The PDK used here is ASAP7 with modified .lib files: the timing, capacitance and power values were changed, while the .lef, .gds and wire RC files are unchanged. All results below are for the modified .lib, and differ from what the original PDK gives.

**src/rtl/symbol_timing_ctrl_pkg.sv**
```systemverilog
// Shared timing-recovery defaults (common with the polyphase filters) and the
// small types used by the interpolation controller.
`ifndef STC_CNT_W
`define STC_CNT_W(n) ($clog2((n) + 1))
`endif

package symbol_timing_ctrl_pkg;

  localparam int NB_MU_DEF = 22;
  localparam int NB_PH_DEF = 4;
  localparam int SPS_DEF   = 2;

  localparam longint MU_ONE       = 64'sd1 <<< NB_MU_DEF;
  localparam longint MAX_STEP_DEF = MU_ONE >>> 2;
  localparam longint MIN_STEP_DEF = -MAX_STEP_DEF;

  typedef enum logic [1:0] {
    WRAP_NONE = 2'd0,
    WRAP_UP   = 2'd1,
    WRAP_DOWN = 2'd2
  } wrap_e;

  typedef struct packed {
    logic skip;
    logic stuff;
  } slip_t;

endpackage

```
**src/rtl/symbol_timing_ctrl_lock.sv**
```systemverilog
// Lock detector: run-length counters on good/bad loop corrections drive a
// hysteretic lock flag.
module timing_lock_detector #(
  parameter int NB_ERR     = 27,
  parameter int LOCK_THR   = 4096,
  parameter int LOCK_CNT   = 8,
  parameter int UNLOCK_CNT = 4
) (
  input  logic                     clk,
  input  logic                     rst_n,
  input  logic                     i_err_valid,
  input  logic signed [NB_ERR-1:0] i_err,
  input  logic                     i_clr,
  output logic                     o_lock
);

  localparam int EW = NB_ERR + 1;
  localparam int GW = `STC_CNT_W(LOCK_CNT);
  localparam int BW = `STC_CNT_W(UNLOCK_CNT);

  logic signed [EW-1:0] err_x;
  logic        [EW-1:0] mag;
  logic                 good;
  logic        [GW-1:0] good_cnt;
  logic        [BW-1:0] bad_cnt;

  // One extra bit so the most-negative correction has a representable magnitude.
  assign err_x = EW'(i_err);
  assign mag   = err_x[EW-1] ? unsigned'(-err_x) : unsigned'(err_x);
  assign good  = (mag < EW'(LOCK_THR));

  always_ff @(posedge clk or negedge rst_n) begin
    if (!rst_n) begin
      good_cnt <= '0;
      bad_cnt  <= '0;
      o_lock   <= 1'b0;
    end else if (i_clr) begin
      good_cnt <= '0;
      bad_cnt  <= '0;
      o_lock   <= 1'b0;
    end else if (i_err_valid) begin
      if (good) begin
        bad_cnt <= '0;
        if (good_cnt != GW'(LOCK_CNT)) good_cnt <= good_cnt + 1'b1;
        if (good_cnt >= GW'(LOCK_CNT - 1)) o_lock <= 1'b1;
      end else begin
        good_cnt <= '0;
        if (bad_cnt != BW'(UNLOCK_CNT)) bad_cnt <= bad_cnt + 1'b1;
        if (bad_cnt >= BW'(UNLOCK_CNT - 1)) o_lock <= 1'b0;
      end
    end
  end

endmodule

```
**src/rtl/symbol_timing_ctrl.sv**
```systemverilog
// Interpolation/timing controller: integrates loop-filter corrections into mu,
// turns mu wraps into skip/stuff requests for the symbol strobe, tracks lock.
module symbol_timing_ctrl
  import symbol_timing_ctrl_pkg::*;
#(
  parameter int NB_ERR     = 27,
  parameter int NB_MU      = NB_MU_DEF,
  parameter int NB_PH      = NB_PH_DEF,
  parameter int SPS        = SPS_DEF,
  parameter int MAX_STEP   = 2 ** (NB_MU - 2),
  parameter int LOCK_THR   = 2 ** 12,
  parameter int LOCK_CNT   = 8,
  parameter int UNLOCK_CNT = 4
) (
  input  logic                     clk,
  input  logic                     rst_n,
  input  logic                     i_sample_en,
  input  logic                     i_err_valid,
  input  logic signed [NB_ERR-1:0] i_err,
  input  logic                     i_freeze,
  input  logic                     i_load,
  input  logic        [NB_MU-1:0]  i_mu_init,
  output logic                     o_strobe,
  output logic        [NB_PH-1:0]  o_phase_idx,
  output logic        [NB_MU-1:0]  o_mu,
  output logic                     o_skip,
  output logic                     o_stuff,
  output logic                     o_ovf,
  output logic                     o_lock
);

  localparam int CW    = ((NB_ERR > NB_MU + 2) ? NB_ERR : NB_MU + 2) + 1;
  localparam int SW    = NB_MU + 2;
  localparam int CNT_W = $clog2(SPS);

  localparam logic signed [CW-1:0] STEP_HI = CW'(MAX_STEP);
  localparam logic signed [CW-1:0] STEP_LO = -STEP_HI;

  logic [NB_MU-1:0]     mu;
  logic signed [CW-1:0] err_x;
  logic signed [SW-1:0] step_s;
  logic signed [SW-1:0] sum;
  logic                 int_en;
  wrap_e                wrap;

  slip_t                pend, pend_n;
  logic                 ovf_n;
  logic [CNT_W-1:0]     cnt, cnt_n;
  logic                 cnt_last;
  logic                 strobe_n;

  assign int_en = i_err_valid && !i_load && !i_freeze;
  assign err_x  = CW'(i_err);

  always_comb begin
    if (err_x > STEP_HI)      step_s = SW'(STEP_HI);
    else if (err_x < STEP_LO) step_s = SW'(STEP_LO);
    else                      step_s = SW'(err_x);
  end

  // Two guard bits: bit NB_MU flags an up-wrap, the sign bit a down-wrap.
  assign sum = $signed({2'b00, mu}) + step_s;

  always_comb begin
    wrap = WRAP_NONE;
    if (int_en) begin
      if (sum[SW-1])      wrap = WRAP_DOWN;
      else if (sum[SW-2]) wrap = WRAP_UP;
    end
  end

  always_ff @(posedge clk or negedge rst_n) begin
    if (!rst_n) begin
      mu      <= '0;
      o_skip  <= 1'b0;
      o_stuff <= 1'b0;
    end else begin
      if (i_load)      mu <= i_mu_init;
      else if (int_en) mu <= sum[NB_MU-1:0];
      o_skip  <= (wrap == WRAP_UP);
      o_stuff <= (wrap == WRAP_DOWN);
    end
  end

  assign o_mu        = mu;
  assign o_phase_idx = mu[NB_MU-1 -: NB_PH];

  assign cnt_last = (cnt == CNT_W'(SPS - 1));

  // The strobe decision consumes the flags as they stood before this cycle's
  // wrap, so a wrap coinciding with a sample is serviced on the next sample.
  always_comb begin
    pend_n   = pend;
    ovf_n    = o_ovf;
    cnt_n    = cnt;
    strobe_n = 1'b0;
    if (i_sample_en) begin
      if (pend.skip) begin
        strobe_n    = 1'b1;
        cnt_n       = '0;
        pend_n.skip = 1'b0;
      end else if (cnt_last && pend.stuff) begin
        pend_n.stuff = 1'b0;
      end else if (cnt_last) begin
        strobe_n = 1'b1;
        cnt_n    = '0;
      end else begin
        cnt_n = cnt + 1'b1;
      end
    end
    unique case (wrap)
      WRAP_UP: begin
        if (pend_n.skip)       ovf_n        = 1'b1;
        else if (pend_n.stuff) pend_n.stuff = 1'b0;
        else                   pend_n.skip  = 1'b1;
      end
      WRAP_DOWN: begin
        if (pend_n.stuff)     ovf_n        = 1'b1;
        else if (pend_n.skip) pend_n.skip  = 1'b0;
        else                  pend_n.stuff = 1'b1;
      end
      default: ;
    endcase
    if (i_load) begin
      pend_n = '0;
      ovf_n  = 1'b0;
    end
  end

  always_ff @(posedge clk or negedge rst_n) begin
    if (!rst_n) begin
      pend     <= '0;
      o_ovf    <= 1'b0;
      cnt      <= '0;
      o_strobe <= 1'b0;
    end else begin
      pend     <= pend_n;
      o_ovf    <= ovf_n;
      cnt      <= cnt_n;
      o_strobe <= strobe_n;
    end
  end

  timing_lock_detector #(
    .NB_ERR     (NB_ERR),
    .LOCK_THR   (LOCK_THR),
    .LOCK_CNT   (LOCK_CNT),
    .UNLOCK_CNT (UNLOCK_CNT)
  ) u_lock (
    .clk         (clk),
    .rst_n       (rst_n),
    .i_err_valid (i_err_valid),
    .i_err       (i_err),
    .i_clr       (i_load),
    .o_lock      (o_lock)
  );

endmodule

```
**config.mk**
```make
export PLATFORM = asap7
export DESIGN_NAME = symbol_timing_ctrl
export DESIGN_NICKNAME = d
export VERILOG_FILES = /design/src/rtl/symbol_timing_ctrl_pkg.sv /design/src/rtl/symbol_timing_ctrl_lock.sv /design/src/rtl/symbol_timing_ctrl.sv
export SDC_FILE = /design/constraint.sdc
export NUM_CORES = 1
export LEC_CHECK = 0
export BUFFER_PORTS_ARGS = -buffer_cell BUFx2_ASAP7_75t_R
export CAP_MARGIN = 20
export CORE_ASPECT_RATIO = 1.25
export CORE_MARGIN = 0.75
export CORE_UTILIZATION = 60
export CORNER = TC
export DETAILED_ROUTE_END_ITERATION = 7
export GPL_ROUTABILITY_DRIVEN = 0
export PLACE_DENSITY = 0.86
export SETUP_SLACK_MARGIN = 20.0
export SLEW_MARGIN = 40
export SYNTH_ARGS = -nofsm -noshare
export SYNTH_HDL_FRONTEND = slang
export SYNTH_SLANG_ARGS = --single-unit
export TC_NLDM_LIB_FILES = /design/modified/asap7sc7p5t_AO_RVT_TT_nldm_211120.lib /design/modified/asap7sc7p5t_INVBUF_RVT_TT_nldm_220122.lib /design/modified/asap7sc7p5t_OA_RVT_TT_nldm_211120.lib /design/modified/asap7sc7p5t_SIMPLE_RVT_TT_nldm_211120.lib /design/modified/asap7sc7p5t_SEQ_RVT_TT_nldm_220123.lib
```
**constraint.sdc**
```tcl
# times in ps, capacitances in fF
create_clock -name clk -period 1270 [get_ports clk]
set_input_delay 254 -clock clk [delete_from_list [all_inputs] [get_ports clk]]
set_output_delay 254 -clock clk [all_outputs]
set_load 5 [all_outputs]
```
**asap7_excerpts/config.mk**
```make
# From asap7/config.mk (excerpt)
# The design's config.mk overrides what is set with ?=.
export DONT_USE_CELLS          = *x1p*_ASAP7* *xp*_ASAP7*
export DONT_USE_CELLS          += SDF* ICG*
export IO_PLACER_H             ?= M4
export IO_PLACER_V             ?= M5
export PLACE_DENSITY ?= 0.60
export MIN_ROUTING_LAYER       ?= M2
export MIN_CLK_ROUTING_LAYER   ?= M4
export MAX_ROUTING_LAYER       ?= M7
```
**asap7_excerpts/tech.lef**
```lef
# From asap7/lef/asap7_tech_1x_201209.lef (excerpt)
LAYER M2
  TYPE ROUTING ;
  DIRECTION HORIZONTAL ;
  WIDTH 0.018 ;
  PITCH 0.045 0.036 ;
END M2
LAYER M3
  TYPE ROUTING ;
  DIRECTION VERTICAL ;
  PITCH 0.036 ;
  WIDTH 0.018 ;
END M3
LAYER M4
  TYPE ROUTING ;
  DIRECTION HORIZONTAL ;
  PITCH 0.048 ;
  WIDTH 0.024 ;
END M4
LAYER M5
  TYPE ROUTING ;
  DIRECTION VERTICAL ;
  PITCH 0.048 ;
  WIDTH 0.024 ;
END M5
LAYER M6
  TYPE ROUTING ;
  DIRECTION HORIZONTAL ;
  PITCH 0.064 ;
  WIDTH 0.032 ;
END M6
LAYER M7
  TYPE ROUTING ;
  DIRECTION VERTICAL ;
  PITCH 0.064 ;
  WIDTH 0.032 ;
  TYPE ROUTING ;
  DIRECTION VERTICAL ;
END M7
# From asap7/lef/asap7sc7p5t_28_R_1x_220121a.lef (excerpt)
SITE asap7sc7p5t
  CLASS CORE ;
  SIZE 0.054 BY 0.270 ;
END asap7sc7p5t
```
**asap7_excerpts/setRC.tcl**
```tcl
# From asap7/setRC.tcl (excerpt)
# Resistance in kohm and capacitance in fF, per um of wire. Final timing uses extracted values instead.
set_layer_rc -layer M2 -resistance 4.62311E-02 -capacitance 1.84542E-01
set_layer_rc -layer M3 -resistance 3.63251E-02 -capacitance 1.53955E-01
set_layer_rc -layer M4 -resistance 2.03083E-02 -capacitance 1.89434E-01
set_layer_rc -layer M5 -resistance 1.93005E-02 -capacitance 1.71593E-01
set_layer_rc -layer M6 -resistance 1.18619E-02 -capacitance 1.76146E-01
set_layer_rc -layer M7 -resistance 1.25311E-02 -capacitance 1.47030E-01
set_wire_rc -signal -resistance 3.23151E-02 -capacitance 1.73323E-01
set_wire_rc -clock -resistance 5.13971E-02 -capacitance 1.44549E-01
```
**asap7_excerpts/modified/cells.lib**
```liberty
/* modified .lib (not the original values) */
/* An excerpt, not the whole library; the values are the modified ones that the flow read. It holds,
   for a selection of cell families, the type with the most instances after synthesis of the first
   run. It also covers part of the worst setup path after layout of the first run. Some of that
   path's arcs have their delay table, with only the index points near the path's slews and loads.
   Of an arc's conditions, only those that set its delay on the path are kept. The other tables are
   samples, cut to their first index points. Units and nominal conditions, the same in each file,
   are given once. Everything else is left out. */
/* /design/modified/asap7sc7p5t_AO_RVT_TT_nldm_211120.lib (modified) */
library (asap7sc7p5t_AO_RVT_TT_nldm_211120) {
  delay_model : table_lookup;
  capacitive_load_unit (1,ff);
  leakage_power_unit : "1pW";
  time_unit : "1ps";
  voltage_unit : "1V";
  nom_voltage : 0.7;
  lu_table_template (delay_template_7x7_x1) {
    variable_1 : input_net_transition;
    variable_2 : total_output_net_capacitance;
  }
  cell (AO21x1_ASAP7_75t_R) {
    area : 0.08748;
    leakage_power () {
      value : 90.9998;
    }
    pin (Y) {
      direction : output;
      function : "(A1 * A2) + (B)";
    }
    pin (A1) {
      direction : input;
      capacitance : 0.389217;
    }
    pin (A2) {
      direction : input;
      capacitance : 0.399014;
    }
    pin (B) {
      direction : input;
      capacitance : 0.399516;
    }
  }
  cell (AOI21x1_ASAP7_75t_R) {
    area : 0.11664;
    pin (Y) {
      direction : output;
      function : "(!A1 * !B) + (!A2 * !B)";
      timing () {
        related_pin : "A2";
        timing_sense : negative_unate;
        timing_type : combinational;
        cell_fall (delay_template_7x7_x1) {
          index_1 ("5, 10, 20");
          index_2 ("0.36, 0.72, 1.44");
          values ( \
            "3.77257, 4.37416, 5.55057", \
            "4.42752, 5.05375, 6.23795", \
            "5.4227, 6.14034, 7.48238" \
          );
        }
      }
    }
    pin (A1) {
      direction : input;
      capacitance : 0.778764;
    }
    pin (A2) {
      direction : input;
      capacitance : 0.674302;
    }
    pin (B) {
      direction : input;
      capacitance : 0.794059;
    }
  }
}
/* /design/modified/asap7sc7p5t_INVBUF_RVT_TT_nldm_220122.lib (modified) */
library (asap7sc7p5t_INVBUF_RVT_TT_nldm_211120) {
  lu_table_template (delay_template_7x7_x1) {
    variable_1 : input_net_transition;
    variable_2 : total_output_net_capacitance;
  }
  power_lut_template (power_template_7x7_x1) {
    variable_1 : input_transition_time;
    variable_2 : total_output_net_capacitance;
  }
  cell (BUFx2_ASAP7_75t_R) {
    area : 0.0729;
    leakage_power () {
      value : 85.9484;
    }
    pin (Y) {
      direction : output;
      function : "A";
      timing () {
        related_pin : "A";
        timing_sense : positive_unate;
        timing_type : combinational;
        cell_fall (delay_template_7x7_x1) {
          index_1 ("5, 10, 20");
          index_2 ("11.52, 23.04");
          values ( \
            "35.3649, 53.6349", \
            "37.0218, 55.3252", \
            "40.5423, 58.8367" \
          );
        }
      }
      internal_power () {
        related_pin : "A";
        rise_power (power_template_7x7_x1) {
          index_1 ("5, 10, 20");
          index_2 ("1.44, 2.88");
          values ( \
            "0.173793, 0.182104", \
            "0.170148, 0.177769", \
            "0.162561, 0.167426" \
          );
        }
      }
    }
    pin (A) {
      direction : input;
      capacitance : 0.480851;
    }
  }
  cell (INVx1_ASAP7_75t_R) {
    area : 0.04374;
    leakage_power () {
      value : 31.2069;
    }
    pin (Y) {
      direction : output;
      function : "!A";
      timing () {
        related_pin : "A";
        timing_sense : negative_unate;
        timing_type : combinational;
        cell_rise (delay_template_7x7_x1) {
          index_1 ("20, 40, 80, 160");
          index_2 ("0.72, 1.44, 2.88, 5.76, 11.52, 23.04");
          values ( \
            "9.62236, 12.6729, 17.5666, 26.9397, 45.6847, 83.42", \
            "13.0226, 17.1798, 23.436, 33.1684, 51.8858, 89.4723", \
            "17.4996, 23.3423, 32.1548, 45.0853, 64.7012, 102.115", \
            "23.7091, 31.7929, 44.0406, 62.0598, 88.063, 127.826" \
          );
        }
      }
    }
    pin (A) {
      direction : input;
      capacitance : 0.551736;
    }
  }
}
/* /design/modified/asap7sc7p5t_OA_RVT_TT_nldm_211120.lib (modified) */
library (asap7sc7p5t_OA_RVT_TT_nldm_211120) {
  lu_table_template (delay_template_7x7_x1) {
    variable_1 : input_net_transition;
    variable_2 : total_output_net_capacitance;
  }
  cell (OA211x2_ASAP7_75t_R) {
    area : 0.11664;
    leakage_power () {
      value : 125.172;
    }
    pin (Y) {
      direction : output;
      function : "(A1 * B * C) + (A2 * B * C)";
      timing () {
        related_pin : "A1";
        timing_sense : positive_unate;
        timing_type : combinational;
        cell_rise (delay_template_7x7_x1) {
          index_1 ("20, 40");
          index_2 ("1.44, 2.88, 5.76");
          values ( \
            "21.0513, 23.905, 28.6611", \
            "25.0099, 27.8752, 32.6407" \
          );
        }
      }
    }
    pin (A1) {
      direction : input;
      capacitance : 0.517378;
    }
    pin (A2) {
      direction : input;
      capacitance : 0.547922;
    }
    pin (B) {
      direction : input;
      capacitance : 0.417441;
    }
    pin (C) {
      direction : input;
      capacitance : 0.428721;
    }
  }
}
/* /design/modified/asap7sc7p5t_SIMPLE_RVT_TT_nldm_211120.lib (modified) */
library (asap7sc7p5t_SIMPLE_RVT_TT_nldm_211120) {
  lu_table_template (delay_template_7x7_x1) {
    variable_1 : input_net_transition;
    variable_2 : total_output_net_capacitance;
  }
  power_lut_template (power_template_7x7_x1) {
    variable_1 : input_transition_time;
    variable_2 : total_output_net_capacitance;
  }
  cell (AND2x2_ASAP7_75t_R) {
    area : 0.08748;
    leakage_power () {
      value : 79.3866;
    }
    pin (Y) {
      direction : output;
      function : "(A * B)";
      timing () {
        related_pin : "B";
        timing_sense : positive_unate;
        timing_type : combinational;
        cell_rise (delay_template_7x7_x1) {
          index_1 ("20, 40, 80, 160, 320");
          index_2 ("1.44, 2.88");
          values ( \
            "16.8631, 19.3682", \
            "20.4299, 22.9963", \
            "25.1477, 27.742", \
            "31.35, 34.0871", \
            "38.869, 41.9876" \
          );
        }
      }
    }
    pin (A) {
      direction : input;
      capacitance : 0.507492;
    }
    pin (B) {
      direction : input;
      capacitance : 0.552638;
    }
  }
  cell (FAx1_ASAP7_75t_R) {
    area : 0.20412;
    pin (CON) {
      direction : output;
      function : "(!A * !B) + (!A * !CI) + (!B * !CI)";
      timing () {
        related_pin : "B";
        timing_sense : negative_unate;
        timing_type : combinational;
        when : "(A * !CI)";
        cell_fall (delay_template_7x7_x1) {
          index_1 ("5, 10, 20");
          index_2 ("0.72, 1.44, 2.88");
          values ( \
            "11.1634, 14.1908, 20.1093", \
            "12.2212, 15.2832, 21.2065", \
            "14.535, 17.5915, 23.5703" \
          );
        }
      }
    }
    pin (SN) {
      direction : output;
      function : "(A * B * !CI) + (A * !B * CI) + (!A * B * CI) + (!A * !B * !CI)";
    }
    pin (A) {
      direction : input;
      capacitance : 1.60772;
    }
    pin (B) {
      direction : input;
      capacitance : 1.7571;
    }
    pin (CI) {
      direction : input;
      capacitance : 1.31512;
    }
  }
  cell (MAJx2_ASAP7_75t_R) {
    area : 0.13122;
    leakage_power () {
      value : 127.817;
    }
    pin (Y) {
      direction : output;
      function : "(A * B) + (A * C) + (B * C)";
    }
    pin (A) {
      direction : input;
      capacitance : 0.525904;
    }
    pin (B) {
      direction : input;
      capacitance : 0.992385;
    }
    pin (C) {
      direction : input;
      capacitance : 0.843929;
    }
  }
  cell (NAND2x1_ASAP7_75t_R) {
    area : 0.08748;
    leakage_power () {
      value : 67.5143;
    }
    pin (Y) {
      direction : output;
      function : "(!A) + (!B)";
      timing () {
        related_pin : "A";
        timing_sense : negative_unate;
        timing_type : combinational;
        cell_rise (delay_template_7x7_x1) {
          index_1 ("5, 10");
          index_2 ("0.72, 1.44");
          values ( \
            "6.33003, 8.13819", \
            "7.37642, 9.24394" \
          );
        }
      }
    }
    pin (A) {
      direction : input;
      capacitance : 0.70303;
    }
    pin (B) {
      direction : input;
      capacitance : 0.703135;
    }
  }
  cell (NOR2x1_ASAP7_75t_R) {
    area : 0.08748;
    leakage_power () {
      value : 32.8251;
    }
    pin (Y) {
      direction : output;
      function : "(!A * !B)";
      timing () {
        related_pin : "A";
        timing_sense : negative_unate;
        timing_type : combinational;
        cell_rise (delay_template_7x7_x1) {
          index_1 ("5, 10");
          index_2 ("0.72, 1.44");
          values ( \
            "8.64141, 11.2537", \
            "10.0414, 12.6743" \
          );
        }
      }
    }
    pin (A) {
      direction : input;
      capacitance : 1.00136;
    }
    pin (B) {
      direction : input;
      capacitance : 1.01718;
    }
  }
  cell (OR3x1_ASAP7_75t_R) {
    area : 0.08748;
    leakage_power () {
      value : 69.1505;
    }
    pin (Y) {
      direction : output;
      function : "(A) + (B) + (C)";
    }
    pin (A) {
      direction : input;
      capacitance : 0.443632;
    }
    pin (B) {
      direction : input;
      capacitance : 0.414797;
    }
    pin (C) {
      direction : input;
      capacitance : 0.415011;
    }
  }
  cell (OR4x1_ASAP7_75t_R) {
    area : 0.10206;
    pin (Y) {
      direction : output;
      function : "(A) + (B) + (C) + (D)";
      timing () {
        related_pin : "C";
        timing_sense : positive_unate;
        timing_type : combinational;
        cell_fall (delay_template_7x7_x1) {
          index_1 ("10, 20, 40");
          index_2 ("1.44, 2.88, 5.76");
          values ( \
            "42.7365, 49.6076, 61.0837", \
            "44.8548, 51.7072, 63.1942", \
            "48.8538, 55.6951, 67.1591" \
          );
        }
      }
    }
    pin (A) {
      direction : input;
      capacitance : 0.447131;
    }
    pin (B) {
      direction : input;
      capacitance : 0.413891;
    }
    pin (C) {
      direction : input;
      capacitance : 0.410833;
    }
    pin (D) {
      direction : input;
      capacitance : 0.425424;
    }
  }
  cell (TIEHIx1_ASAP7_75t_R) {
    area : 0.04374;
    leakage_power () {
      value : 0.359502;
    }
    pin (H) {
      direction : output;
      function : "1";
    }
  }
  cell (XNOR2x2_ASAP7_75t_R) {
    area : 0.16038;
    leakage_power () {
      value : 146.653;
    }
    pin (Y) {
      direction : output;
      function : "(A * B) + (!A * !B)";
      timing () {
        related_pin : "A";
        timing_sense : negative_unate;
        timing_type : combinational;
        when : "!B";
        cell_fall (delay_template_7x7_x1) {
          index_1 ("5, 10, 20");
          index_2 ("1.44, 2.88");
          values ( \
            "21.2675, 23.5556", \
            "22.3229, 24.6104", \
            "24.2797, 26.5576" \
          );
        }
      }
      internal_power () {
        related_pin : "B";
        when : "!A";
        rise_power (power_template_7x7_x1) {
          index_1 ("5, 10, 20");
          index_2 ("1.44, 2.88");
          values ( \
            "0.523969, 0.532356", \
            "0.519733, 0.527772", \
            "0.513495, 0.521534" \
          );
        }
      }
    }
    pin (A) {
      direction : input;
      capacitance : 0.84621;
    }
    pin (B) {
      direction : input;
      capacitance : 0.818103;
    }
  }
}
/* /design/modified/asap7sc7p5t_SEQ_RVT_TT_nldm_220123.lib (modified) */
library (asap7sc7p5t_SEQ_RVT_TT_nldm_220123) {
  lu_table_template (delay_template_7x7) {
    variable_1 : input_net_transition;
    variable_2 : total_output_net_capacitance;
  }
  power_lut_template (passive_power_template_7x1) {
    variable_1 : input_transition_time;
  }
  cell (DFFASRHQNx1_ASAP7_75t_R) {
    area : 0.37908;
    leakage_power () {
      value : 115.422;
    }
    pin (QN) {
      direction : output;
      function : "IQN";
      timing () {
        related_pin : "CLK";
        timing_sense : non_unate;
        timing_type : rising_edge;
        cell_rise (delay_template_7x7) {
          index_1 ("5, 10, 20");
          index_2 ("0.72, 1.44");
          values ( \
            "38.4645, 42.3544", \
            "39.758, 43.6467", \
            "42.2746, 46.1762" \
          );
        }
      }
    }
    pin (CLK) {
      direction : input;
      capacitance : 0.379577;
      internal_power () {
        when : "(!D * !RESETN * !SETN * !QN)";
        rise_power (passive_power_template_7x1) {
          index_1 ("5, 10, 20");
          values ( \
            "0.285705, 0.282596, 0.277374" \
          );
        }
      }
    }
    pin (D) {
      direction : input;
      capacitance : 0.460577;
    }
    pin (RESETN) {
      direction : input;
      capacitance : 0.606628;
    }
    pin (SETN) {
      direction : input;
      capacitance : 0.885149;
    }
    ff (IQN,IQNN) {
      clear : "!SETN";
      clocked_on : "CLK";
      next_state : "!D";
      preset : "!RESETN";
    }
  }
}
```
Results with the modified .lib:
Yosys cells after proc, flatten, opt, wreduce, memory -nomap -nowiden. Cells that the tools add are included.

$add $sub $neg: 5. Order comparisons: 5. Equality and inequality tests: 9. Mux-type cells: 41. Reduce and logical (&&, ||, !) cells: 15.

Operators by type and width (count): $mux 24 (2); $mux 22 (2); $lt 28x13->1 const B (1); $mux 28 (1); $neg 27->28 (1); $gt 27x22->1 const B (1); $lt 27x21->1 const B (1); $add 23x24->24 (1); $mux 1 (20); $mux 4 (4); $mux 2 (6); $mux 3 (4); $ne 3x3->1 const B (3); $reduce_bool 3->1 (3); $ne 3x2->1 const B (2); $reduce_and 2->1 (3); $reduce_and 3->1 (2); $add 4x1->4 const B (1); $ge 4x3->1 const B (1); $ne 4x4->1 const B (1); $pmux 2 s2 (1); $reduce_bool 2->1 (2); $add 3x1->3 const B (1); $ge 3x2->1 const B (1); 7 further kinds (10).

Bits in registers: 37. Bits of input ports: 55. Output and inout port bits: 31. Word-level logic and storage cells: 86.

Longest topological paths before layout. Gate-level depths: netlist of the first run.

Depth after elaboration: 10. Mapped depth: 21.

By module. A second synthesis of the first run with hierarchy kept.

Cell total of the unflattened synthesis: 684. Area, all modules: 79.038 µm².

Modules (own cells, without submodules): symbol_timing_ctrl (times used 1, cells each 532, area an instance 61.557 µm², seq. area each 10.993 µm²); timing_lock_detector (times used 1, cells each 152, area an instance 17.481 µm², seq. area each 3.033 µm²).

Least setup slack after synthesis of the first run. Ideal clock, no wire load.

Path type: input-to-reg. From: input port i_err[11]. To: register mu[16], in the netlist o_mu[16]. Setup time: 5.8 ps. Arrival: 723.6 ps. Data required time: 1264.2 ps. Slack: 540.6 ps. Cell stages on the path: 21. Buffers on the path: 6. Cells stage by stage: BUFx3 > OR4x1 > NOR3x1 > AO32x1 > BUFx2 > BUFx2 > BUFx2 > BUFx2 > AND3x1 > FAx1 > INVx1 > AND2x2 > MAJx2 > AOI21x1 > OR4x1 > AOI21x1 > OA211x2 > OR2x2 > XNOR2x2 > AO221x1 > BUFx2.

Word-level cells in the longest chain between the ends: 6.

Ends and longest elaborated chain: from (decl) (line symbol_timing_ctrl.sv:19) `input logic signed [NB_ERR-1:0] i_err,`; $lt 27x21->1 (line symbol_timing_ctrl.sv:57) `else if (err_x < STEP_LO) step_s = SW'(STEP_LO);`; $mux 24 (line symbol_timing_ctrl.sv:57); $mux 24 (*) (line symbol_timing_ctrl.sv:56) `if (err_x > STEP_HI) step_s = SW'(STEP_HI);`; $add 23x24->24 (*) (line symbol_timing_ctrl.sv:62) `assign sum = $signed({2'b00, mu}) + step_s;`; $mux 22 (*) (line symbol_timing_ctrl.sv:79) `else if (int_en) mu <= sum[NB_MU-1:0];`; $mux 22 (*) (line symbol_timing_ctrl.sv:78) `if (i_load) mu <= i_mu_init;`; to (signal assigned) (line symbol_timing_ctrl.sv:78); to (signal assigned) (line symbol_timing_ctrl.sv:79); to (decl) (line symbol_timing_ctrl.sv:39) `logic [NB_MU-1:0] mu;`.

Mark *: on every way between the ends. The rest lies on a longest branch, timed or not. The select of a mux whose other input is x is not followed. A chain may end at the register's enable or synchronous reset.

Final worst setup path of the first run.
From: input port i_err[26]. To: register mu[16], in the netlist o_mu[16].

Same word-level chain as after synthesis.

Cells and area after synthesis of the first run, for the excerpt's cell types.
Cells by type: INVx1 (count 72, area of all instances 3.149 µm²); BUFx2 (count 53, area of all instances 3.864 µm²); AND2x2 (count 42, area of all instances 3.674 µm²); DFFASRHQNx1 (count 37, area of all instances 14.026 µm²); AO21x1 (count 37, area of all instances 3.237 µm²); XNOR2x2 (count 31, area of all instances 4.972 µm²); OR3x1 (count 30, area of all instances 2.624 µm²); OA211x2 (count 29, area of all instances 3.383 µm²); NAND2x1 (count 24, area of all instances 2.100 µm²); NOR2x1 (count 24, area of all instances 2.100 µm²); AOI21x1 (count 19, area of all instances 2.216 µm²); OR4x1 (count 14, area of all instances 1.429 µm²); MAJx2 (count 10, area of all instances 1.312 µm²); FAx1 (count 1, area of all instances 0.204 µm²); TIEHIx1 (count 1, area of all instances 0.044 µm²); other types (26) (count 184, area of all instances 22.876 µm²); total (count 608, area of all instances 71.209 µm²).

Cell delays on the worst setup path of the routed design of the first run. Extracted parasitics: loads include the wires, and delays are computed at the effective capacitance, not at the whole load.

Path type: input-to-reg. Input arrival: 254.0 ps.

Arcs: BUFx2 (timing arc A -> Y, edges fall -> fall, input wire delay 0.0 ps, input slew 0.1 ps, fanout 15, load capacitance 11.97 fF, arc delay 33.0 ps, output arrival 287.1 ps); INVx1 (timing arc A -> Y, edges fall -> rise, input wire delay 2.0 ps, input slew 47.0 ps, fanout 10, load capacitance 8.59 fF, arc delay 44.1 ps, output arrival 333.1 ps); AO21x1 (timing arc B -> Y, edges rise -> rise, input wire delay 1.1 ps, input slew 70.3 ps, fanout 15, load capacitance 10.25 fF, arc delay 35.4 ps, output arrival 369.6 ps); AO32x1 (timing arc B2 -> Y, edges rise -> rise, input wire delay 0.9 ps, input slew 55.8 ps, fanout 41, load capacitance 31.51 fF, arc delay 84.2 ps, output arrival 454.8 ps); AND2x2 (timing arc B -> Y, edges rise -> rise, input wire delay 5.1 ps, input slew 168.7 ps, fanout 1, load capacitance 1.92 fF, arc delay 32.6 ps, output arrival 492.5 ps); FAx1 (timing arc B -> CON, edges rise -> fall, input wire delay 0.1 ps, input slew 12.7 ps, fanout 3, load capacitance 1.95 fF, arc delay 17.9 ps, output arrival 510.6 ps); INVx1 (timing arc A -> Y, edges fall -> rise, input wire delay 0.1 ps, input slew 27.6 ps, fanout 3, load capacitance 2.49 fF, arc delay 18.3 ps, output arrival 529.0 ps); AND2x2 (timing arc B -> Y, edges rise -> rise, input wire delay 0.1 ps, input slew 23.6 ps, fanout 1, load capacitance 0.89 fF, arc delay 16.5 ps, output arrival 545.6 ps); MAJx2 (timing arc C -> Y, edges rise -> rise, input wire delay 0.1 ps, input slew 6.7 ps, fanout 2, load capacitance 1.38 fF, arc delay 16.5 ps, output arrival 562.2 ps); AOI21x1 (timing arc A2 -> Y, edges rise -> fall, input wire delay 0.1 ps, input slew 9.5 ps, fanout 1, load capacitance 0.63 fF, arc delay 4.8 ps, output arrival 567.1 ps); OR4x1 (timing arc C -> Y, edges fall -> fall, input wire delay 0.1 ps, input slew 18.3 ps, fanout 4, load capacitance 3.24 fF, arc delay 52.6 ps, output arrival 619.8 ps); AOI21x1 (timing arc A2 -> Y, edges fall -> rise, input wire delay 0.4 ps, input slew 33.3 ps, fanout 4, load capacitance 4.06 fF, arc delay 17.0 ps, output arrival 637.2 ps); OA211x2 (timing arc A1 -> Y, edges rise -> rise, input wire delay 0.7 ps, input slew 25.3 ps, fanout 2, load capacitance 1.58 fF, arc delay 22.3 ps, output arrival 660.2 ps); OR2x2 (timing arc A -> Y, edges rise -> rise, input wire delay 0.1 ps, input slew 10.3 ps, fanout 1, load capacitance 0.89 fF, arc delay 20.0 ps, output arrival 680.3 ps); XNOR2x2 (timing arc A -> Y, edges rise -> fall, input wire delay 0.1 ps, input slew 9.0 ps, fanout 1, load capacitance 0.36 fF, arc delay 20.4 ps, output arrival 700.8 ps); AO221x1 (timing arc B2 -> Y, edges fall -> fall, input wire delay 0.0 ps, input slew 5.2 ps, fanout 1, load capacitance 0.54 fF, arc delay 14.9 ps, output arrival 715.7 ps).

Arrival: 715.7 ps. Data required time: 1317.0 ps. Slack: 601.3 ps.

Results with the modified .lib:
==> results.md, run 1 <==
* Status: finished, final reports clean
* Routed wl M4 at 167 um
* Max-Cap Viols at 0
* Fraction of layout instances using a drive strength above 1 at 41.1%
* Number of port buffers at 85
* Post-Layout Cell Count at 760
* Top Ports at 86
* Placed cell count at 752
* Pre-CTS setup slack at 554 ps
* Width of the die at 11.2 um
* DP HPWL at 1.22 mm
* Ys async rst share at 100%
* Routed wl M3 at 761 um
* DRC at 0
* Number of gates resized after cts at 0
* Avg Cell Area, Syn at 0.117 um2
* Pin count of the biggest net entering global routing at 43
* Insertion delay to the later sink of the worst-skew pair at 52 ps
* CP Max Fanout at 41
* Final Cell Area at 77.2 um2
* Final min period at 669 ps
* Worst-path clk slew at 19 ps
* Most common cell after layout, fill and taps aside: BUFx2
* Final #Nets at 727
* CP arrival at 716 ps
* Hold WS at 37.8 ps
* Final TNS setup at 0 ps
* Most frequent cells in the layout: BUFx2 (86), INVx1 (72), AND2x2 (42)
* WL/cell at 1.96 um
* Post-synth cell types at 41
* Sequential share of the synthesized area at 19.7%
* Aggregate routed wire length at 1.49 mm
* Antenna Diode Count at 0
* First-pass GRT wire length at 2.39 mm
* Worst-case reg-to-reg path depth at 13
* CP Class: in -> reg
* Worst Skew at 3.25 ps
* Area leader, netlist: DFFASRHQNx1
* CTS H-tree depth at 2
* Startpoint Class: input port
* Min-Delay Path Class: reg -> reg
* Inserted Clock Buffers at 5
* Netlist Area Pre-Place at 71.2 um2
* Maximum root-to-sink buffer count at 2
* Synth area leaders: DFFASRHQNx1 (20%), XNOR2x2 (7.0%), BUFx2 (5.4%), AND2x2 (5.2%), OA211x2 (4.8%)
* GRT Residual Overflow at 0
* DR iter-0 viols at 165
* CORE AREA at 115 um2
* Post-route antenna net violation count at 0
* Setup bufs post-CTS at 0
* Hold buffers post-CTS at 0
* Relative slew slack at 47.0%
* Synth Instances at 608
* CTS tree: built
* Gr usage total at 11.9%
* Hold Path Cell Cnt at 1
* Power Density at 1600 nW/um2
* Vias in the first global route at 5271
* Min-Delay Startpoint: cnt$_DFFE_PN0P_
* CP endpoint kind: flop
* Core Rows at 44
* WL M2 at 516 um
* Via/cell ratio at 7.61
* Tightest Pin Transition at 170 ps
* FF-to-FF setup slack at 957 ps
* Seq cells post-synth at 37
* Routed via count at 5782
* Die area at 154 um2
* CTS root buf: BUFx4
* Initial Util at 61.7%
* Post-synth top flop: DFFASRHQNx1
* Final setup violation count at 0
* CTS sink count at 37
* Hold Fails Final Rpt at 0
* Final slew viol count at 0
* Peak VDD IR at 0.607 mV
* Syn-to-layout area delta at 8.41%
* Fmax at 1500 MHz
* Yosys warns at 1
* RSZ-0062 raised after global routing: false
* Leakage at 0.0355 uW
* Reg-to-Reg Start: o_mu[0]$_DFFE_PN0P_
* Area post-placement at 76.4 um2
* RR Endpoint: o_mu[16]$_DFFE_PN0P_
* Hold Path Sink: cnt$_DFFE_PN0P_
* Chip height at 13.7 um
* Final WS setup at 601 ps
* Drt pass-1 iters at 4
* Post-synth top area share at 19.7%
* Tcrit/Tclk final at 52.7%
* Req. time, crit path at 1317 ps
## critical path, stage by stage
cell	delay [ps]
BUFx2	33
INVx1	44
AO21x1	35
AO32x1	84
AND2x2	33
FAx1	18
INVx1	18
AND2x2	17
MAJx2	16
AOI21x1	5
OR4x1	53
AOI21x1	17
OA211x2	22
OR2x2	20
XNOR2x2	20
AO221x1	15
## layout make-up
class | count | area (um2)
Multi-Input combinational cell | 433 | 48.8
Tap cell | 88 | 2.57
Fill cell | 671 | 38.3
Tie cell | 37 | 1.62
Sequential cell | 37 | 14.0
Clock inverter | 1 | 0.0729
Inverter | 72 | 3.15
Timing Repair Buffer | 85 | 6.20
Clock buffer | 7 | 0.758
## synthesized netlist by cell type, types with 10 or more instances
cell type	n
OR3x1	30
OR4x1	14
AO221x1	16
AO32x1	12
XNOR2x2	31
DFFASRHQNx1	37
OR2x2	18
OA211x2	29
AO21x1	37
NAND2x1	24
AND2x2	42
AOI21x1	19
AND4x1	13
NOR2x1	24
MAJx2	10
OA21x2	29
INVx1	72
AND3x1	15
OAI21x1	17
BUFx2	53
## kinds of logic (layout without fill, tap and decap cells)
family          Yosys count  in the layout  share of synthesized area (%)
compound gates          191            191                           32.6
fa+ha+maj                11             11                           2.13
flops                    37             37                           19.7
other cells               1             37                         0.0614
simple gates            191            191                           24.7
buf+inv                 137            165                           11.7
xor+xnor                 40             40                           9.09
## metal layers
layer | track usage [%] | vias to the layer above | share of wire, %
M3 | 25.0 | 427 | 51
M6 | 0 | 0 | 0
M2 | 28.1 | 3082 | 35
M4 | 1.41 | 53 | 11
M7 | 0 | - | 0
M1 | - | 2220 | -
M5 | 2.64 | 0 | 2.8
## registers in the layout (all words and copies together), names as in the netlist
name,flops
o_skip,1
o_mu,22
u_lock.good_cnt,4
u_lock.o_lock,1
cnt,1
o_stuff,1
o_ovf,1
u_lock.bad_cnt,3
o_strobe,1
pend,2
## how the worst max path moves through the flow
stage	startpoint	endpoint	slack, ps	cells after the start
after floorplan	i_err[11]	o_mu[16]$_DFFE_PN0P_	541	21
after global placement	i_err[26]	o_mu[16]$_DFFE_PN0P_	565	16
after detailed placement	i_err[26]	o_mu[16]$_DFFE_PN0P_	554	16
after CTS	i_err[26]	o_mu[16]$_DFFE_PN0P_	608	16
after global routing	i_err[26]	o_mu[16]$_DFFE_PN0P_	589	16
final	i_err[26]	o_mu[16]$_DFFE_PN0P_	601	16
## stage by stage
step                total power, uW  util (%)
global placement                102      66.1
global route                    127      66.9
detailed placement              103      66.1
CTS                             123      66.9
floorplan                      94.6         -
finish                          123      66.9
## where the power goes
part	internal, uW	total, uW	switching, uW	leakage (uW)
combinational	33.3	65.7	32.3	0.0324
sequential	31.9	37.1	5.18	0.00245
clock	10.7	20.5	9.79	0.000616
total	76.0	123	47.3	0.0355
(Power assumes the default switching activity.)
==> inputs of run 2 (changes only) <==
Settings changed: ABC_AREA from default to 1, CORE_UTILIZATION 60 to 59, PLACE_DENSITY 0.86 to 0.85.
Clock period 1270 ps to 620 ps, I/O delays scaled along.
Results with the modified .lib:
==> run 2 against run 1 <==
  * Routed wire length shrank 6.2%
  * Flip-flop and latch count is the same
  * Combinational power grew 110%
  * Core utilization grew 0.35 points
  * Clock power grew 120%
  * Largest cell class unchanged
==> results.md, run 2 <==
* Hold Path Cell Cnt at 1
* Tcrit/Tclk final at 66.0%
* Hold Path Sink: u_lock.o_lock$_DFFE_PN0P_
* Chip height at 13.7 um
* Seq cells post-synth at 37
* DP HPWL at 1.18 mm
* Tightest Pin Transition at 155 ps
* Worst-path clk slew at 21 ps
* RR Endpoint: o_ovf$_DFFE_PN0P_
* Most common cell after layout, fill and taps aside: INVx1
* DR iter-0 viols at 73
* Netlist Area Pre-Place at 70.6 um2
* Relative slew slack at 51.6%
* Hold Fails Final Rpt at 0
* Sequential share of the synthesized area at 19.9%
* Post-synth cell types at 39
* Hold WS at 37.5 ps
* Req. time, crit path at 662 ps
* CP Class: in -> reg
* Multi-input logic area at 47.5 um2
* Drt pass-1 iters at 4
* Post-route antenna net violation count at 0
* Area leader, netlist: DFFASRHQNx1
* CP endpoint kind: flop
* Most frequent cells in the layout: INVx1 (137), NAND2x1 (96), BUFx2 (85)
* Syn-to-layout area delta at 13.1%
* Routed wl M3 at 771 um
* Power Density at 3170 nW/um2
* CTS root buf: BUFx4
* CTS H-tree depth at 2
* Vias in the first global route at 5296
* Final TNS setup at 0 ps
* Routed wl M4 at 117 um
* Avg Cell Area, Syn at 0.110 um2
* Synth Instances at 639
* Ys async rst share at 100%
* Post-synth top area share at 19.9%
* Hold buffers post-CTS at 0
* Min-Delay Path Class: reg -> reg
* Number of port buffers at 85
* Pin count of the biggest net entering global routing at 38
* Placed cell count at 829
* Most used standard cell by instance count after synthesis: INVx1
* Setup bufs post-CTS at 0
* Final #Nets at 802
* Largest delay share family, worst path: buffers and inverters
* CTS tree: built
* Combinational group share of total power at 53.7%
* Register share of total power at 28.6%
* Via/cell ratio at 6.45
* Switching portion of total power at 43.1%
* RSZ-0062 raised after global routing: false
* Filler instances at 681
* Top Ports at 86
* Routed via count at 5402
* Max reg flops at 22
* Final min period at 409 ps
* Post-synth top flop: DFFASRHQNx1
* Worst Skew at 3.69 ps
* DRC at 0
* Max-Cap Viols at 0
* GRT Residual Overflow at 0
* FF+latch area at 14.0 um2
* Width of the die at 11.3 um
* Aggregate routed wire length at 1.40 mm
* Reg-to-Reg Start: o_mu[20]$_DFFE_PN0P_
* Post-synth top cells: INVx1 (137), NAND2x1 (96), AOI21x1 (83)
* Final Cell Area at 79.8 um2
* CP Max Fanout at 26
* Fmax at 2440 MHz
* WL M2 at 463 um
* CP max-delay cell: OAI21x1
* Crit-path cells: BUFx2 -> INVx3 -> NAND3x1 -> INVx1 -> NAND3x1 -> OAI21x1 -> NAND2x1 -> INVx1 -> FAx1 -> INVx1 -> NAND3x1 -> AOI21x1 -> AOI21x1 -> OAI21x1 -> AOI21x1 -> INVx2 -> AOI21x1 -> INVx1 -> AOI21x1 -> AOI21x1 -> INVx2
* CTS sink count at 37
* Sw Pwr at 109 uW
* Inserted Clock Buffers at 5
* Post-Layout Cell Count at 837
* Bufs and invs on worst path at 8
* CORE AREA at 119 um2
* Final setup violation count at 0
* Maximum root-to-sink buffer count at 2
* Final slew viol count at 0
* Area post-placement at 79.0 um2
* Min-Delay Startpoint: u_lock.o_lock$_DFFE_PN0P_
* FF-to-FF setup slack at 399 ps
* Crit. path cell count at 21
* Die area at 155 um2
* Leakage at 0.0353 uW
* Yosys warns at 1
* Insertion delay to the later sink of the worst-skew pair at 55 ps
* Startpoint Class: input port
* Core Util, Final at 67.2%
* Clock power frac at 17.7%
* Peak VDD IR at 1.05 mV
* WL/cell at 1.67 um
* Fraction of layout instances using a drive strength above 1 at 27.4%
* Synth area leaders: DFFASRHQNx1 (20%), AOI21x1 (14%), NAND2x1 (12%), INVx1 (8.5%), XOR2x2 (5.2%)
* Max incr delay on CP at 45 ps
* Worst-case reg-to-reg path depth at 13
* Core Rows at 45
* Number of gates resized after cts at 0
* CP arrival at 452 ps
* Gr usage total at 11.5%
* First-pass GRT wire length at 2.34 mm
* Status: finished, final reports clean
* Initial Util at 59.4%
* Antenna Diode Count at 0
* Internal Power at 144 uW
* Crit-path most repeated cell: AOI21x1
## run 2: power by group through the flow
stage | combinational (uW) | sequential, uW | clock, uW
6_report | 136 | 72.4 | 44.8
2_1_floorplan | 113 | 73.3 | 0
4_1_cts | 136 | 72.4 | 45.2
3_3_place_gp | 133 | 73.7 | 0
3_5_place_dp | 135 | 74.0 | 0
5_1_grt | 143 | 72.8 | 47.6
## run 2: routing by layer
metal	track usage (%)	part of all wire (%)
M6	0	0
M2	24.5	33
M5	2.84	3.1
M4	2.10	8.4
M3	25.7	55
M7	0	0
## run 2: how the worst max path moves through the flow
stage / start / endpoint
floorplan: i_err[26] / o_mu[16]$_DFFE_PN0P_
global route: i_err[26] / o_mu[16]$_DFFE_PN0P_
finish: i_err[26] / o_mu[16]$_DFFE_PN0P_
CTS: i_err[26] / o_mu[16]$_DFFE_PN0P_
global placement: i_err[26] / o_mu[16]$_DFFE_PN0P_
detailed placement: i_err[26] / o_mu[16]$_DFFE_PN0P_
## run 2: cells by family after synthesis
logic type | synth area share, %
compound gates | 30.1
xor+xnor | 7.11
fa+ha+maj | 0.475
buf+inv | 12.7
flops | 19.9
other cells | 0.0620
simple gates | 29.7
## run 2: area by class of cell
cell class / count / area share [%]
sequential: 37 / 17.6
timing repair buffer: 85 / 7.76
tap: 90 / 3.29
clock inverter: 2 / 0.201
clock buffer: 6 / 0.859
multi-input combinational: 427 / 59.6
inverter: 153 / 8.71
tie: 37 / 2.03
## run 2: per-stage QoR
| stage | power, uW | worst slack (ps) |
|---|---|---|
| 6_report | 253 | 211 |
| 4_1_cts | 253 | 216 |
| 5_1_grt | 263 | 197 |
| 3_3_place_gp | 207 | 171 |
| 3_5_place_dp | 209 | 161 |
| 2_1_floorplan | 187 | 244 |
==> inputs of run 3 (changes only) <==
Clock period 620 ps to 410 ps, I/O delays scaled along.
Results with the modified .lib:
==> run 3 against run 2 <==
  * First-iteration DRC count decreased by 5.5%
  * Combinational power grew 52%
  * Core utilization up 0.43 points
  * Flip-flop and latch count stayed put
  * Highest routed layer unchanged
  * Critical path type unchanged
==> results.md, run 3 (synthesis results as in run 2) <==
* Status: finished, final reports clean
* Clock power frac at 18.0%
* CTS sink count at 37
* Area post-placement at 79.5 um2
* Antenna Diode Count at 0
* Pin count of the biggest net entering global routing at 38
* Most frequent cells in the layout: INVx1 (137), NAND2x1 (96), BUFx2 (85)
* CORE AREA at 119 um2
* Worst Skew at 4.68 ps
* Sw Pwr at 165 uW
* Die area at 155 um2
* Internal Power at 220 uW
* Tightest Pin Transition at 144 ps
* First-pass GRT wire length at 2.35 mm
* Startpoint Class: input port
* CP max-delay cell: BUFx3
* CTS H-tree depth at 2
* Hold Path Sink: o_ovf$_DFFE_PN0P_
* Top Ports at 86
* Inserted Clock Buffers at 5
* Final TNS setup at 0 ps
* Core Rows at 45
* Peak VDD IR at 1.66 mV
* Tcrit/Tclk final at 74.1%
* Maximum root-to-sink buffer count at 2
* Final #Nets at 807
* Power Density at 4800 nW/um2
* GRT Residual Overflow at 0
* CP Max Fanout at 16
* Most common cell after layout, fill and taps aside: INVx1
* Hold buffers post-CTS at 0
* Max layer used: M5
* Final setup violation count at 0
* Syn-to-layout area delta at 13.8%
* RR Endpoint: pend[0]$_DFF_PN0_
* Drt pass-1 iters at 4
* Max-Cap Viols at 0
* Pre-CTS setup slack at 51.6 ps
* Routed via count at 5358
* Final Cell Area at 80.3 um2
* Number of port buffers at 85
* Routed wl M3 at 785 um
* Hold Path Cell Cnt at 1
* Setup bufs post-CTS at 0
* CP Class: in -> reg
* Final slew viol count at 0
* Vias in the first global route at 5438
* Bufs and invs on worst path at 4
* CP arrival at 342 ps
* Crit-path most repeated cell: NAND2x1
* Final min period at 304 ps
* Switching portion of total power at 42.8%
* Reg-to-Reg Start: o_mu[20]$_DFFE_PN0P_
* FF-to-FF setup slack at 191 ps
* Hold Fails Final Rpt at 0
* Routed wl M4 at 122 um
* Crit-path cells: BUFx2 -> AND4x1 -> NAND2x1 -> NAND2x1 -> BUFx3 -> NAND2x1 -> INVx1 -> NAND2x2 -> XOR2x1 -> AND2x2 -> NAND2x1 -> INVx1 -> AND2x2 -> NAND2x1 -> NAND2x1 -> XOR2x1 -> OAI21x1
* WL M2 at 445 um
* Min-Delay Startpoint: o_ovf$_DFFE_PN0P_
* Post-route antenna net violation count at 0
* Min-Delay Path Class: reg -> reg
* Aggregate routed wire length at 1.40 mm
* DRC at 0
* Register share of total power at 28.3%
* Relative slew slack at 54.9%
* Number of gates resized after cts at 0
* Crit. path cell count at 17
* RSZ-0062 raised after global routing: false
* Gr usage total at 11.6%
* Worst-case reg-to-reg path depth at 13
* Width of the die at 11.3 um
* Combinational group share of total power at 53.6%
* Chip height at 13.7 um
* CP endpoint kind: flop
* Power Total at 385 uW
* Leakage at 0.0357 uW
* Max reg flops at 22
* Fraction of layout instances using a drive strength above 1 at 27.9%
* Initial Util at 59.4%
* Final WS setup at 106 ps
* Insertion delay to the later sink of the worst-skew pair at 55 ps
* Largest delay share family, worst path: simple AND/OR/NAND/NOR gates
* Worst-path clk slew at 23 ps
* WL/cell at 1.66 um
* DP HPWL at 1.21 mm
* Req. time, crit path at 448 ps
* Max incr delay on CP at 35 ps
* DR iter-0 viols at 69
* CTS root buf: BUFx4
* CTS tree: built
* Fmax at 3290 MHz
* Via/cell ratio at 6.36
[run 3: through the flow]
step	cells	util, %	hold WS, ps
final	842	67.6	37.4
after global routing	842	67.6	38.7
after CTS	842	67.6	38.0
after detailed placement	834	66.9	38.5
after global placement	834	66.9	38.3
after floorplan	675	-	36.6
[run 3: layout make-up]
type | count | area [um2]
Inverter | 153 | 6.95
Clock buffer | 6 | 0.714
Multi-Input combinational cell | 427 | 47.5
Tap cell | 90 | 2.62
Clock inverter | 2 | 0.146
Sequential cell | 37 | 14.0
Tie cell | 37 | 1.62
Fill cell | 655 | 38.4
Timing Repair Buffer | 90 | 6.69
[run 3: worst max-delay path by stage]
stage          startpoint              endpoint  slack, ps
2_1_floorplan   i_err[26]  o_mu[16]$_DFFE_PN0P_         76
3_3_place_gp    i_err[23]  o_mu[15]$_DFFE_PN0P_         56
3_5_place_dp    i_err[23]     o_ovf$_DFFE_PN0P_         52
4_1_cts         i_err[23]  o_mu[15]$_DFFE_PN0P_        108
5_1_grt         i_err[17]  o_mu[16]$_DFFE_PN0P_         96
6_report        i_err[23]  o_mu[15]$_DFFE_PN0P_        106
[run 3: power by group through the flow]
| stage | combinational (uW) | clock (uW) | sequential, uW |
|---|---|---|---|
| 6_report | 207 | 69.4 | 109 |
| 3_3_place_gp | 203 | 0 | 111 |
| 4_1_cts | 207 | 69.8 | 109 |
| 5_1_grt | 217 | 72.7 | 110 |
| 3_5_place_dp | 207 | 0 | 112 |
| 2_1_floorplan | 171 | 0 | 111 |
[run 3: metal layers]
metal	vias to the layer above	track usage, %
M6	0	0
M7	-	0
M4	61	1.97
M5	0	2.86
M2	2851	23.5
M1	2170	-
M3	276	27.0
